**config.mk**
```make
export PLATFORM = asap7
export DESIGN_NAME = sevseg_scan_controller
export DESIGN_NICKNAME = d
export VERILOG_FILES = /design/src/rtl/sevseg_scan_controller.sv
export SDC_FILE = /design/constraint.sdc
export NUM_CORES = 1
export LEC_CHECK = 0
export CAP_MARGIN = 20
export CORE_MARGIN = 1.5
export CORE_UTILIZATION = 55
export CORNER = TC
export DETAILED_ROUTE_END_ITERATION = 16
export DONT_BUFFER_PORTS = 1
export PLACE_DENSITY = 0.84
export SLEW_MARGIN = 20
export SYNTH_ARGS = -nofsm -noshare
export SYNTH_HDL_FRONTEND = slang
export SYNTH_SLANG_ARGS = --single-unit
export TNS_END_PERCENT = 50
```
**constraint.sdc**
```tcl
# times in ps, capacitances in fF
create_clock -name clk -period 530 [get_ports clk]
set_input_delay 79.5 -clock clk [delete_from_list [all_inputs] [get_ports clk]]
set_output_delay 79.5 -clock clk [all_outputs]
set_load 2 [all_outputs]
```
**src/rtl/sevseg_scan_controller.sv**
```systemverilog
// Bus-mapped VALUE/CTRL registers driving a 4-digit seven-segment scan with a blanking gap between digits.
// Defining SEVSEG_DIMMING_EN adds a brightness field in CTRL[11:8] that gates sel within each SHOW slot.
module sevseg_scan_controller #(
    parameter int unsigned REFRESH_DIV  = 100000,
    parameter int unsigned BLANK_CYCLES = 1000
) (
    input  logic        clk,
    input  logic        rst,
    input  logic        bus_req,
    input  logic        bus_wr,
    input  logic        bus_addr,
    input  logic [15:0] bus_wdata,
    output logic [15:0] bus_rdata,
    output logic        bus_ack,
    output logic [6:0]  seg,
    output logic [3:0]  sel
);
    localparam int unsigned RW = $clog2(REFRESH_DIV);
    localparam int unsigned BW = (BLANK_CYCLES > 1) ? $clog2(BLANK_CYCLES) : 1;
    localparam int unsigned CW = (RW > BW) ? RW : BW;

    typedef enum logic {ST_BLANK, ST_SHOW} state_t;

    state_t        r_state;
    state_t        w_state_nxt;
    logic [CW-1:0] r_cnt;
    logic [CW-1:0] w_cnt_nxt;
    logic [1:0]    r_idx;
    logic [1:0]    w_idx_nxt;

    logic [15:0]   r_value;
    logic [4:0]    r_ctrl;
    logic          r_ack;
    logic [15:0]   r_rdata;
    logic [6:0]    r_seg;
    logic [3:0]    r_sel;

    logic          w_accept;
    logic [15:0]   w_ctrl_word;
    logic          w_dim_on;
    logic          w_lit;
    logic [3:0]    w_nib;

`ifdef SEVSEG_DIMMING_EN
    logic [3:0]    r_bright;
    logic          w_unused_wdata;

    assign w_unused_wdata = ^{bus_wdata[15:12], bus_wdata[7:5]};
    assign w_ctrl_word    = {4'h0, r_bright, 3'b000, r_ctrl};
    assign w_dim_on       = (w_cnt_nxt[RW-1 -: 4] <= r_bright);
`else
    logic          w_unused_wdata;

    assign w_unused_wdata = ^bus_wdata[15:5];
    assign w_ctrl_word    = {11'd0, r_ctrl};
    assign w_dim_on       = 1'b1;
`endif

    assign w_accept  = bus_req && !r_ack;
    assign bus_ack   = r_ack;
    assign bus_rdata = r_rdata;
    assign seg       = r_seg;
    assign sel       = r_sel;

    function automatic logic [6:0] hex7(input logic [3:0] n);
        logic [6:0] p;
        case (n)
            4'h0:    p = 7'h40;
            4'h1:    p = 7'h79;
            4'h2:    p = 7'h24;
            4'h3:    p = 7'h30;
            4'h4:    p = 7'h19;
            4'h5:    p = 7'h12;
            4'h6:    p = 7'h02;
            4'h7:    p = 7'h78;
            4'h8:    p = 7'h00;
            4'h9:    p = 7'h10;
            4'hA:    p = 7'h08;
            4'hB:    p = 7'h03;
            4'hC:    p = 7'h46;
            4'hD:    p = 7'h21;
            4'hE:    p = 7'h06;
            default: p = 7'h0E;
        endcase
        return p;
    endfunction

    always_ff @(posedge clk) begin
        if (rst) begin
            r_ack   <= 1'b0;
            r_rdata <= '0;
            r_value <= '0;
            r_ctrl  <= 5'h1F;
`ifdef SEVSEG_DIMMING_EN
            r_bright <= 4'hF;
`endif
        end else begin
            r_ack <= w_accept;
            if (w_accept) begin
                r_rdata <= bus_addr ? w_ctrl_word : r_value;
                if (bus_wr && !bus_addr) begin
                    r_value <= bus_wdata;
                end
                if (bus_wr && bus_addr) begin
                    r_ctrl <= bus_wdata[4:0];
`ifdef SEVSEG_DIMMING_EN
                    r_bright <= bus_wdata[11:8];
`endif
                end
            end
        end
    end

    always_ff @(posedge clk) begin
        if (rst) begin
            r_state <= ST_BLANK;
            r_cnt   <= '0;
            r_idx   <= '0;
        end else begin
            r_state <= w_state_nxt;
            r_cnt   <= w_cnt_nxt;
            r_idx   <= w_idx_nxt;
        end
    end

    always_comb begin
        w_state_nxt = r_state;
        w_cnt_nxt   = r_cnt + 1'b1;
        w_idx_nxt   = r_idx;
        case (r_state)
            ST_BLANK: begin
                if (r_cnt == CW'(BLANK_CYCLES - 1)) begin
                    w_state_nxt = ST_SHOW;
                    w_cnt_nxt   = '0;
                end
            end
            ST_SHOW: begin
                if (r_cnt == CW'(REFRESH_DIV - 1)) begin
                    w_state_nxt = ST_BLANK;
                    w_cnt_nxt   = '0;
                    w_idx_nxt   = r_idx + 2'd1;
                end
            end
            default: begin
                w_state_nxt = ST_BLANK;
                w_cnt_nxt   = '0;
            end
        endcase
    end

    // Pins are registered from the next-state values so they line up with the phase they belong to.
    always_comb begin
        w_nib = r_value[{w_idx_nxt, 2'b00} +: 4];
        w_lit = (w_state_nxt == ST_SHOW) && r_ctrl[4] && r_ctrl[w_idx_nxt] && w_dim_on;
    end

    always_ff @(posedge clk) begin
        if (rst) begin
            r_sel <= 4'hF;
            r_seg <= 7'h7F;
        end else begin
            r_sel <= w_lit ? ~(4'b0001 << w_idx_nxt) : 4'hF;
            r_seg <= w_lit ? hex7(w_nib) : 7'h7F;
        end
    end
endmodule

```
; ---- Word-level counts from Yosys, hierarchy flattened
; Memories as Yosys holds them, arrays and structs flattened. A register that Yosys moved wholly into a read port is not among the register bits.
; Cells that the tools add are included.
[word_totals]
register_bits = 62
latchBits = 0
ramBits = 0
mem_bits_ro = 112
inputBits = 21
output_inout_bits = 28
elab_cells = 40
memories = 1
[op_classes]
n_addsub = 2
multipliers = 0
div = 0
order_cmp = 1
eq_ne = 2
n_shift = 2
muxes = 11
bitwise = 3
n_reduce_logical = 10
[mem_list]
columns = name, depth, word_bits, read_ports, rd_clocked_by_memory_dff, write_ports, line_no
row1 = (name not given), 16, 7, 1, 1, 0, 67  ; case (n)
[op_table]
columns = operator, n
row1 = $mux 17, 2
row2 = $pmux 17 s2, 1
row3 = $add 17x1->17 const B, 1
row4 = $eq 17x10->1 const B, 1
row5 = $eq 17x17->1 const B, 1
row6 = $mux 16, 1
row7 = $shiftx 16x5->4, 1
row8 = $logic_and 1x1->1, 5
row9 = $lt 2x4->1 const B, 1
row10 = $mux 2, 2
row11 = $not 4->4, 1
row12 = $reduce_and 2->1, 2
row13 = $shl 1x2->4 const A, 1
row14 = $mux 1, 3
row15 = $add 2x1->2 const B, 1
row16 = $bmux 1 s2, 1
row17 = $logic_not 1->1, 2
row18 = $not 1->1, 2
row19 = $pmux 1 s2, 1
row20 = $reduce_or 2->1, 1

; ---- Depth between registers and ports, before layout
; Gate-level depths: netlist of the first run.
[logic_depth]
word_depth = 8
ltp_mapped = 11
ltp_nobuf = 8

; ---- Worst setup path before layout of the first run
; Ideal clock, no wire load.
[synth_timing]
path_kind = reg-to-reg
start = register r_cnt[1]
end = register r_seg[1] (netlist: seg[1])
setup_ps = 20.4
arrival_time_ps = 386.5
required_time_ps = 509.6
path_slack_ps = 123.1
stages_incl_launch_ff = 11
path_buffers = 2
synth_period_minus_slack_ps = 406.9
path_cell_list = DFFHQNx1 > OR5x1 > OR5x2 > BUFx6f > OAI22x1 > OA211x2 > AND4x1 > BUFx2 > AND2x2 > AO21x1 > AO221x1
[synth_between]
elab_chain_len = 8
elab_cells_between_ends = 14
classes_between = eq/ne (2) / shift (1) / mux (7) / bitwise (1) / reduce/logical (3)
[synth_rtl]
columns = element, line_no
row1 = start: declaration, 26  ; logic [CW-1:0] r_cnt;
row2 = start signal: assignment, 121  ; r_cnt <= w_cnt_nxt;
row3 = $eq 17x17->1, 138  ; if (r_cnt == CW'(REFRESH_DIV - 1)) begin
row4 = $mux 2, 138
row5 = $mux 2, 130  ; case (r_state)
row6 = $bmux 1 s2, 154  ; w_lit = (w_state_nxt == ST_SHOW) && r_ctrl[4] && r_ctrl[w_idx_nxt] && w_dim_on;
row7 = $mux 1 (not written as such), 154
row8 = $logic_and 1x1->1, 154
row9 = $not 1->1 (no source line), --
row10 = $reduce_or 2->1 (no source line), --
row11 = end: declaration, 35  ; logic [6:0] r_seg;
; Several ways; a longest one is shown, not always the timed one. The select of a mux whose other input is x is not followed.
; A chain may end at the register's enable or synchronous reset.

; ---- Final worst setup path of the first run
[layout_timing]
start = register r_cnt[0]
end = register r_seg[4] (netlist: seg[4])
; Same word-level chain as after synthesis.

==> results of run 1 <==
## critical path: cells and delay by family (launching register included)
family / cells / cell delay [ps]
and+or+nand+nor: 5 / 246
DFF: 1 / 73
AOI/OAI and AO/OA: 2 / 71
xor gates and xnor gates: 1 / 51
## cell families after synthesis
| kind of cell | Yosys count |
|---|---|
| and+or+nand+nor | 152 |
| AOI/OAI and AO/OA | 81 |
| DFF | 69 |
| buffers and inverters | 64 |
| xor gates and xnor gates | 7 |
## how the worst max path moves through the flow
stage | slack [ps] | depth (start not counted) | end | startpoint
final | 69 | 8 | seg[4] | r_cnt[0]
after CTS | 73 | 8 | seg[4] | r_cnt[0]
after floorplan | 123 | 10 | seg[1] | r_cnt[1]
after detailed placement | 76 | 8 | seg[4] | r_cnt[0]
after global placement | 90 | 8 | seg[5] | r_cnt[0]
after global routing | 53 | 8 | seg[4] | r_cnt[0]
## flip-flops by register name, indices dropped and copies added, names as in the netlist
name,cells
seg,7
bus_rdata,16
r_value,16
sel,4
r_idx,2
r_state,1
r_cnt,17
r_ctrl,5
bus_ack,1
## layout make-up
class / instances / share of cell area
Clock inverter: 1 / 0.00144
Tap cell: 68 / 0.0392
Multi-Input combinational cell: 240 / 0.496
Timing Repair Buffer: 3 / 0.00461
Clock buffer: 13 / 0.0213
Inverter: 46 / 0.0398
Sequential cell: 69 / 0.398
## cell usage in the layout (no fill, tap or decap), types with 4 or more instances in the layout
cell type and instances:
DFFHQNx1 69, INVx1 46, NAND2x1 36, OR3x1 27, OA211x2 24, OR2x2 20, NOR2x1 18, AND3x1 17
AO21x1 16, OAI22x1 13, AND2x2 12, BUFx2 12, OA21x2 10, OR4x1 7, AOI211x1 7, AO221x1 6
OAI21x1 4, NOR3x1 4, XOR2x2 4
## where the power goes
part,internal (uW),switching (uW)
clock,29.8,50.2
sequential,158,5.01
combinational,10.3,11.8
## through the flow
| step | util | hold slack [ps] | power, uW | area [um2] |
|---|---|---|---|---|
| floorplan | - | 50.6 | 190 | 48.6 |
| global placement | 0.574 | 52.4 | 191 | 49.3 |
| detailed placement | 0.574 | 52.7 | 192 | 49.3 |
| CTS | 0.588 | 3.11 | 265 | 50.4 |
| global route | 0.590 | 0.00859 | 272 | 50.6 |
| finish | 0.590 | 3.96 | 265 | 50.6 |
## routing by layer
metal | share of wire | vias up | GRT usage | routed length, um
M2 | 0.38 | 1696 | 0.152 | 328
M6 | 0 | 0 | 0 | 0
M7 | 0 | - | 0 | 0
M5 | 0.051 | 0 | 0.0340 | 44
M1 | - | 1269 | - | -
M4 | 0.096 | 47 | 0.0275 | 84
M3 | 0.48 | 185 | 0.135 | 414
## Yosys cell counts, types with 3 or more instances
cell	instances	share of area
DFFHQNx1	69	0.41
INVx1	46	0.041
NAND2x1	36	0.065
OR3x1	27	0.049
OA211x2	24	0.058
OR2x2	20	0.036
NOR2x1	18	0.032
AND3x1	17	0.031
AO21x1	16	0.029
BUFx2	16	0.024
OAI22x1	13	0.039
AND2x2	12	0.022
OA21x2	10	0.021
AOI211x1	7	0.025
OR4x1	7	0.015
AO221x1	6	0.018
NOR3x1	4	0.013
OAI21x1	4	0.0096
XOR2x2	4	0.013
AND4x1	3	0.0063
==> impl_metrics.env, run 1 <==
export IMPL_gp_congestion=0.566
export IMPL_synth_comb_area_leader="simple AND/OR/NAND/NOR gates"
export IMPL_synthesis_area_um2=48.6
export IMPL_cts_root_buf="BUFx2"
export IMPL_synthAdderAreaFrac=0
export IMPL_required_ps=579
export IMPL_firstDrtPassIters=4
export IMPL_worstReg2RegStart="r_cnt[0]"
export IMPL_place_port_buffers=0
export IMPL_avgViaCountPerCell=7.27
export IMPL_slew_headroom=0.497
export IMPL_dieArea_um2=154
export IMPL_hold_viol=0
export IMPL_synth_distinct_cells=32
export IMPL_status="finished clean"
export IMPL_tns_ps=0
export IMPL_dp_slack_ps=76.3
export IMPL_fmax_mhz=2170
export IMPL_synth_seq_cells=69
export IMPL_hold_start="rst"
export IMPL_cts_hold_buf=0
export IMPL_totalWireLength_um=871
export IMPL_setup_violations=0
export IMPL_place_hpwl_um=652
export IMPL_die_x_um=12.4
export IMPL_cts_resized=0
export IMPL_cts_max_path_buffers=2
export IMPL_cp_cell_sequence="OR5x1, OR5x2, NOR2x2, XNOR2x2, NAND3x1, OA222x2, OR3x1, AO221x1"
export IMPL_diodes=0
export IMPL_min_period_ps=461
export IMPL_place_inst=424
export IMPL_min_to="bus_rdata[0]"
export IMPL_timing_rr_end="seg[4]"
export IMPL_synth_nets=394
export IMPL_clk_latency_ps=64
export IMPL_powerDensity_nw_per_um2=5250
export IMPL_cts_sinks=69
export IMPL_cts_tree="done"
export IMPL_grt_max_degree=33
export IMPL_ant_nets=0
export IMPL_nFillCells=441
export IMPL_layout_setup_ws_ps=68.9
export IMPL_drtIter0Drc=83
export IMPL_routedWlPerCell_um=1.98
export IMPL_grt_first_pass_wirelength_mm=1.40
export IMPL_grt_usage=0.0708
export IMPL_worst_pin_slew_ps=161
export IMPL_rsz0062_at_grt="no"
export IMPL_critPathMaxStageDelay_ps=88
export IMPL_crit_fanout=14
export IMPL_worst_ir_drop_vdd_uv=1470
export IMPL_async_flop_share=0
export IMPL_num_rows=34
export IMPL_synth_xor_area_frac=0.0234
export IMPL_multi_input_area_um2=25.1
export IMPL_ys_flop_type="DFFHQNx1"
export IMPL_final_cells=440
export IMPL_r2r_setup_slack_ps=69
export IMPL_finClkSkew_ps=6.42
export IMPL_die_y_um=12.4
export IMPL_cp_start_kind="flop"
export IMPL_cap_violations=0
export IMPL_fin_nets=390
export IMPL_fin_crit_sh=0.870
export IMPL_start_util=0.567
export IMPL_htree_levels=3
export IMPL_critPathSlowestCell="OR5x2"
export IMPL_cts_buffers_inserted=9
export IMPL_whs_path_depth=1
export IMPL_worstRegToRegCells=8
export IMPL_drc=0
export IMPL_netlist_instances=373
export IMPL_ys_seq_area_frac=0.414
export IMPL_vias=3197
export IMPL_seqCellArea_um2=20.1
export IMPL_grt_overflow=0
export IMPL_p_leak_uw=0.0435
export IMPL_pin_count=49
export IMPL_coreArea_um2=85.8
export IMPL_path_clk_slew_ps=32
export IMPL_postCtsSetupRepairBufs=0
export IMPL_first_global_vias=2944
export IMPL_synthSimpleGateAreaFrac=0.290
export IMPL_arrival_ps=510
export IMPL_area_delta_synth_final_pct=4.05
export IMPL_drive_above_1_share=0.253
export IMPL_crit_type="flop to flop"
export IMPL_avgSynthCellArea_um2=0.130
export IMPL_cp_end_kind="flop"
export IMPL_hp_class="input pin to flop"
export IMPL_slew_violations=0
export IMPL_synth_warnings=1
export IMPL_synth_compound_area_frac=0.203
No activity file was read; power rests on OpenSTA's default activity.
==> run 2, diff against run 1 <==
--- a/config.mk
+++ b/config.mk
@@ -5,10 +5,11 @@
 export SDC_FILE = /design/constraint.sdc
 export NUM_CORES = 1
 export LEC_CHECK = 0
-export CAP_MARGIN = 20
+export CAP_MARGIN = 30
 export CORE_MARGIN = 1.5
 export CORE_UTILIZATION = 55
 export CORNER = TC
+export CTS_BUF_LIST = BUFx2_ASAP7_75t_R BUFx4_ASAP7_75t_R BUFx8_ASAP7_75t_R
 export DETAILED_ROUTE_END_ITERATION = 16
 export DONT_BUFFER_PORTS = 1
 export PLACE_DENSITY = 0.84
==> impl_metrics.env, run 2 (synthesis results as in run 1) <==
export IMPL_status="finished clean"
export IMPL_largest_reg_flops=17
export IMPL_hold_viol=0
export IMPL_regMostFlops="r_cnt"
export IMPL_ant_nets=0
export IMPL_grt_usage=0.0708
export IMPL_fin_hold_ws_ps=3.96
export IMPL_cts_tree="done"
export IMPL_setup_violations=0
export IMPL_first_global_vias=2944
export IMPL_required_ps=579
export IMPL_pin_count=49
export IMPL_worst_pin_slew_ps=161
export IMPL_p_leak_uw=0.0438
export IMPL_arrival_ps=510
export IMPL_gp_congestion=0.566
export IMPL_crit_type="flop to flop"
export IMPL_fin_crit_sh=0.870
export IMPL_die_x_um=12.4
export IMPL_cp_start_kind="flop"
export IMPL_drc=0
export IMPL_firstDrtPassIters=4
export IMPL_cts_buffers_inserted=9
export IMPL_fmax_mhz=2170
export IMPL_dieArea_um2=154
export IMPL_crit_fanout=14
export IMPL_final_cells=440
export IMPL_htree_levels=3
export IMPL_rsz0062_at_grt="no"
export IMPL_vias=3197
export IMPL_cts_sinks=69
export IMPL_powerDensity_nw_per_um2=5390
export IMPL_drtIter0Drc=83
export IMPL_cts_resized=0
export IMPL_finClkSkew_ps=6.08
export IMPL_worstRegToRegCells=8
export IMPL_dr_wl_m4_um=84
export IMPL_place_hpwl_um=652
export IMPL_coreArea_um2=85.8
export IMPL_totalWireLength_um=871
export IMPL_final_cell_mix="69 x DFFHQNx1, 46 x INVx1, 36 x NAND2x1, 27 x OR3x1, 24 x OA211x2"
export IMPL_cap_violations=0
export IMPL_cts_root_buf="BUFx2"
export IMPL_area_delta_synth_final_pct=4.41
export IMPL_start_util=0.567
export IMPL_wl_m3_um=414
export IMPL_slew_violations=0
export IMPL_cp_end_kind="flop"
export IMPL_path_clk_slew_ps=32
export IMPL_diodes=0
export IMPL_slew_headroom=0.497
export IMPL_grt_max_degree=33
export IMPL_grt_overflow=0
export IMPL_whs_path_depth=1
export IMPL_grt_first_pass_wirelength_mm=1.40
export IMPL_hp_class="input pin to flop"
export IMPL_worst_ir_drop_vdd_uv=1490
export IMPL_cts_max_path_buffers=2
export IMPL_die_y_um=12.4
export IMPL_drive_above_1_share=0.253
export IMPL_m2Wirelength_um=328
export IMPL_num_rows=34
export IMPL_routedWlPerCell_um=1.98
export IMPL_avgViaCountPerCell=7.27
export IMPL_min_period_ps=461
export IMPL_clk_latency_ps=64
export IMPL_place_inst=424
export IMPL_tns_ps=0
export IMPL_place_port_buffers=0
export IMPL_fin_nets=390
export IMPL_layout_commonest_cell="DFFHQNx1"
## run 2: repair_timing
action | CTS | global route
hold buffers | 0 | 2
setup buffers | 0 | 0
endpoints found under the hold margin | 0 | 2
## run 2: layout make-up
type                       count  area [um2]
inverter                      46        2.01
multi-input combinational    240        25.1
timing repair buffer           3       0.233
fill                         439        35.0
sequential                    69        20.1
clock inverter                 1      0.0729
tap                           68        1.98
clock buffer                  13        1.25
## run 2: worst paths after layout
check                              startpoint       endpoint  slack (ps)
worst min register to register  bus_rdata[10]  bus_rdata[10]          52
worst max register to register       r_cnt[0]         seg[4]          69
worst max-delay path                 r_cnt[0]         seg[4]          69
worst min-delay path                      rst   bus_rdata[0]           4
## run 2: critical path, stage by stage (launching register included)
cell,delay [ps]
DFFHQNx1,73
OR5x1,61
OR5x2,88
NOR2x2,32
XNOR2x2,51
NAND3x1,24
OA222x2,36
OR3x1,42
AO221x1,34
## run 2: metrics by stage
step	setup slack [ps]	utilization	power, uW	instance area, um2
floorplan	123	-	190	48.6
global placement	89.6	0.574	191	49.3
detailed placement	76.3	0.574	192	49.3
CTS	73.1	0.590	274	50.6
global route	52.6	0.592	280	50.7
finish	68.9	0.592	273	50.7
## run 2: metal layers
| metal | up-vias | share of wire | track usage |
|---|---|---|---|
| M1 | 1269 | - | - |
| M6 | 0 | 0 | 0 |
| M3 | 185 | 0.48 | 0.135 |
| M4 | 47 | 0.096 | 0.0275 |
| M5 | 0 | 0.051 | 0.0340 |
| M2 | 1696 | 0.38 | 0.152 |
| M7 | - | 0 | 0 |
## run 2: power breakdown
group | leakage, uW | internal [uW] | switching (uW)
sequential | 0.0151 | 158 | 5.01
combinational | 0.0272 | 10.3 | 11.8
clock | 0.00148 | 38.4 | 49.7
==> run 3, diff against run 2 <==
--- a/config.mk
+++ b/config.mk
@@ -7,12 +7,12 @@
 export LEC_CHECK = 0
 export CAP_MARGIN = 30
 export CORE_MARGIN = 1.5
-export CORE_UTILIZATION = 55
+export CORE_UTILIZATION = 60
 export CORNER = TC
 export CTS_BUF_LIST = BUFx2_ASAP7_75t_R BUFx4_ASAP7_75t_R BUFx8_ASAP7_75t_R
 export DETAILED_ROUTE_END_ITERATION = 16
 export DONT_BUFFER_PORTS = 1
-export PLACE_DENSITY = 0.84
+export PLACE_DENSITY = 0.89
 export SLEW_MARGIN = 20
 export SYNTH_ARGS = -nofsm -noshare
 export SYNTH_HDL_FRONTEND = slang
==> impl_metrics.env, run 3 (synthesis results as in run 1) <==
export IMPL_status="finished clean"
export IMPL_grt_max_degree=27
export IMPL_pin_count=49
export IMPL_drc=0
export IMPL_crit_type="flop to flop"
export IMPL_fin_nets=390
export IMPL_rsz0062_at_grt="no"
export IMPL_largest_reg_flops=17
export IMPL_place_inst=421
export IMPL_routedWlPerCell_um=1.91
export IMPL_cts_buffers_inserted=9
export IMPL_hp_class="input pin to flop"
export IMPL_fin_crit_sh=0.862
export IMPL_crit_fanout=14
export IMPL_clk_latency_ps=63
export IMPL_hold_viol=0
export IMPL_start_util=0.627
export IMPL_layout_commonest_cell="DFFHQNx1"
export IMPL_min_period_ps=457
export IMPL_place_port_buffers=0
export IMPL_drive_above_1_share=0.257
export IMPL_place_hpwl_um=635
export IMPL_vias=3196
export IMPL_cts_max_path_buffers=2
export IMPL_final_cells=438
export IMPL_area_delta_synth_final_pct=4.47
export IMPL_grt_usage=0.0709
export IMPL_cp_start_kind="flop"
export IMPL_ant_nets=0
export IMPL_die_y_um=12.0
export IMPL_firstDrtPassIters=4
export IMPL_gp_congestion=0.542
export IMPL_totalWireLength_um=835
export IMPL_finClkSkew_ps=5.94
export IMPL_htree_levels=3
export IMPL_cts_tree="done"
export IMPL_cap_violations=0
export IMPL_grt_overflow=0
export IMPL_tns_ps=0
export IMPL_fin_hold_ws_ps=13.5
export IMPL_path_clk_slew_ps=34
export IMPL_dieArea_um2=144
export IMPL_die_x_um=12.0
export IMPL_diodes=0
export IMPL_grt_first_pass_wirelength_mm=1.35
export IMPL_slew_violations=0
export IMPL_avgViaCountPerCell=7.30
export IMPL_cts_root_buf="BUFx2"
export IMPL_worst_ir_drop_vdd_uv=1480
export IMPL_fin_area_um2=50.8
export IMPL_place_area_um2=49.4
export IMPL_cts_sinks=69
export IMPL_drtIter0Drc=104
export IMPL_required_ps=579
export IMPL_setup_violations=0
export IMPL_fmax_mhz=2190
export IMPL_final_cell_mix="69 x DFFHQNx1, 46 x INVx1, 36 x NAND2x1, 27 x OR3x1, 24 x OA211x2"
export IMPL_nFillCells=395
export IMPL_num_rows=32
export IMPL_p_leak_uw=0.0442
export IMPL_cts_resized=0
export IMPL_cp_end_kind="flop"
export IMPL_powerDensity_nw_per_um2=5360
export IMPL_coreArea_um2=77.4
export IMPL_arrival_ps=506
export IMPL_regMostFlops="r_cnt"
export IMPL_first_global_vias=2866
export IMPL_slew_headroom=0.505
export IMPL_worst_pin_slew_ps=158
## run 3: changes by cell type in the layout (fill, tap and decap cells not counted), sizes merged
cell | before | now
INV | 47 | 50
BUF | 16 | 15
## run 3: final cells by class
class                   count  area [um2]  share of cell area
clock buffers              12        1.08              0.0213
clock inverters             4       0.262             0.00517
inverters                  46        2.01              0.0396
multi-input cells         240        25.1               0.494
flip-flops and latches     69        20.1               0.396
well taps                  64        1.87              0.0368
repair buffers              3       0.365             0.00718
## run 3: path summary, 6_finish.rpt
check                      from       endpoint  slack [ps]  cells past startpoint
hold reg to reg   bus_rdata[10]  bus_rdata[10]          52                      1
setup / recovery       r_cnt[0]         seg[0]          73                      8
setup reg to reg       r_cnt[0]         seg[0]          73                      8
hold / removal              rst      r_ctrl[1]          13                      1
## run 3: report_power, final
group / internal [uW] / leakage (uW) / switching, uW / total [uW]
logic: 10.4 / 0.0277 / 12.0 / 22.5
registers: 158 / 0.0151 / 4.95 / 163
clock network: 33.8 / 0.00142 / 52.7 / 86.6
## run 3: metal layers
metal	GRT usage	routed length [um]
M6	0	0
M5	0.0258	27
M2	0.156	323
M3	0.136	402
M4	0.0286	82
M7	0	0
## run 3: timing repair
item / 4_1_cts / 5_1_grt
setup buffers: 0 / 0
hold buffers: 0 / 1
endpoints found under the hold margin: 0 / 6
## run 3: per-stage QoR
| stage | setup WS (ps) | power [uW] | util |
|---|---|---|---|
| 5_1_grt | 61.8 | 279 | 0.655 |
| 6_report | 72.9 | 272 | 0.655 |
| 3_3_place_gp | 89.5 | 191 | 0.633 |
| 3_5_place_dp | 79.3 | 192 | 0.637 |
| 4_1_cts | 78.0 | 272 | 0.655 |
| 2_1_floorplan | 123 | 190 | - |
## run 3: critical path: stages, from the launching register on
cell and delay (ps):
DFFHQNx1 74, OR5x1 61, OR5x2 88, NOR2x2 32, XNOR2x2 50, NAND3x1 23
OA222x2 36, OR3x1 41, AO221x1 34
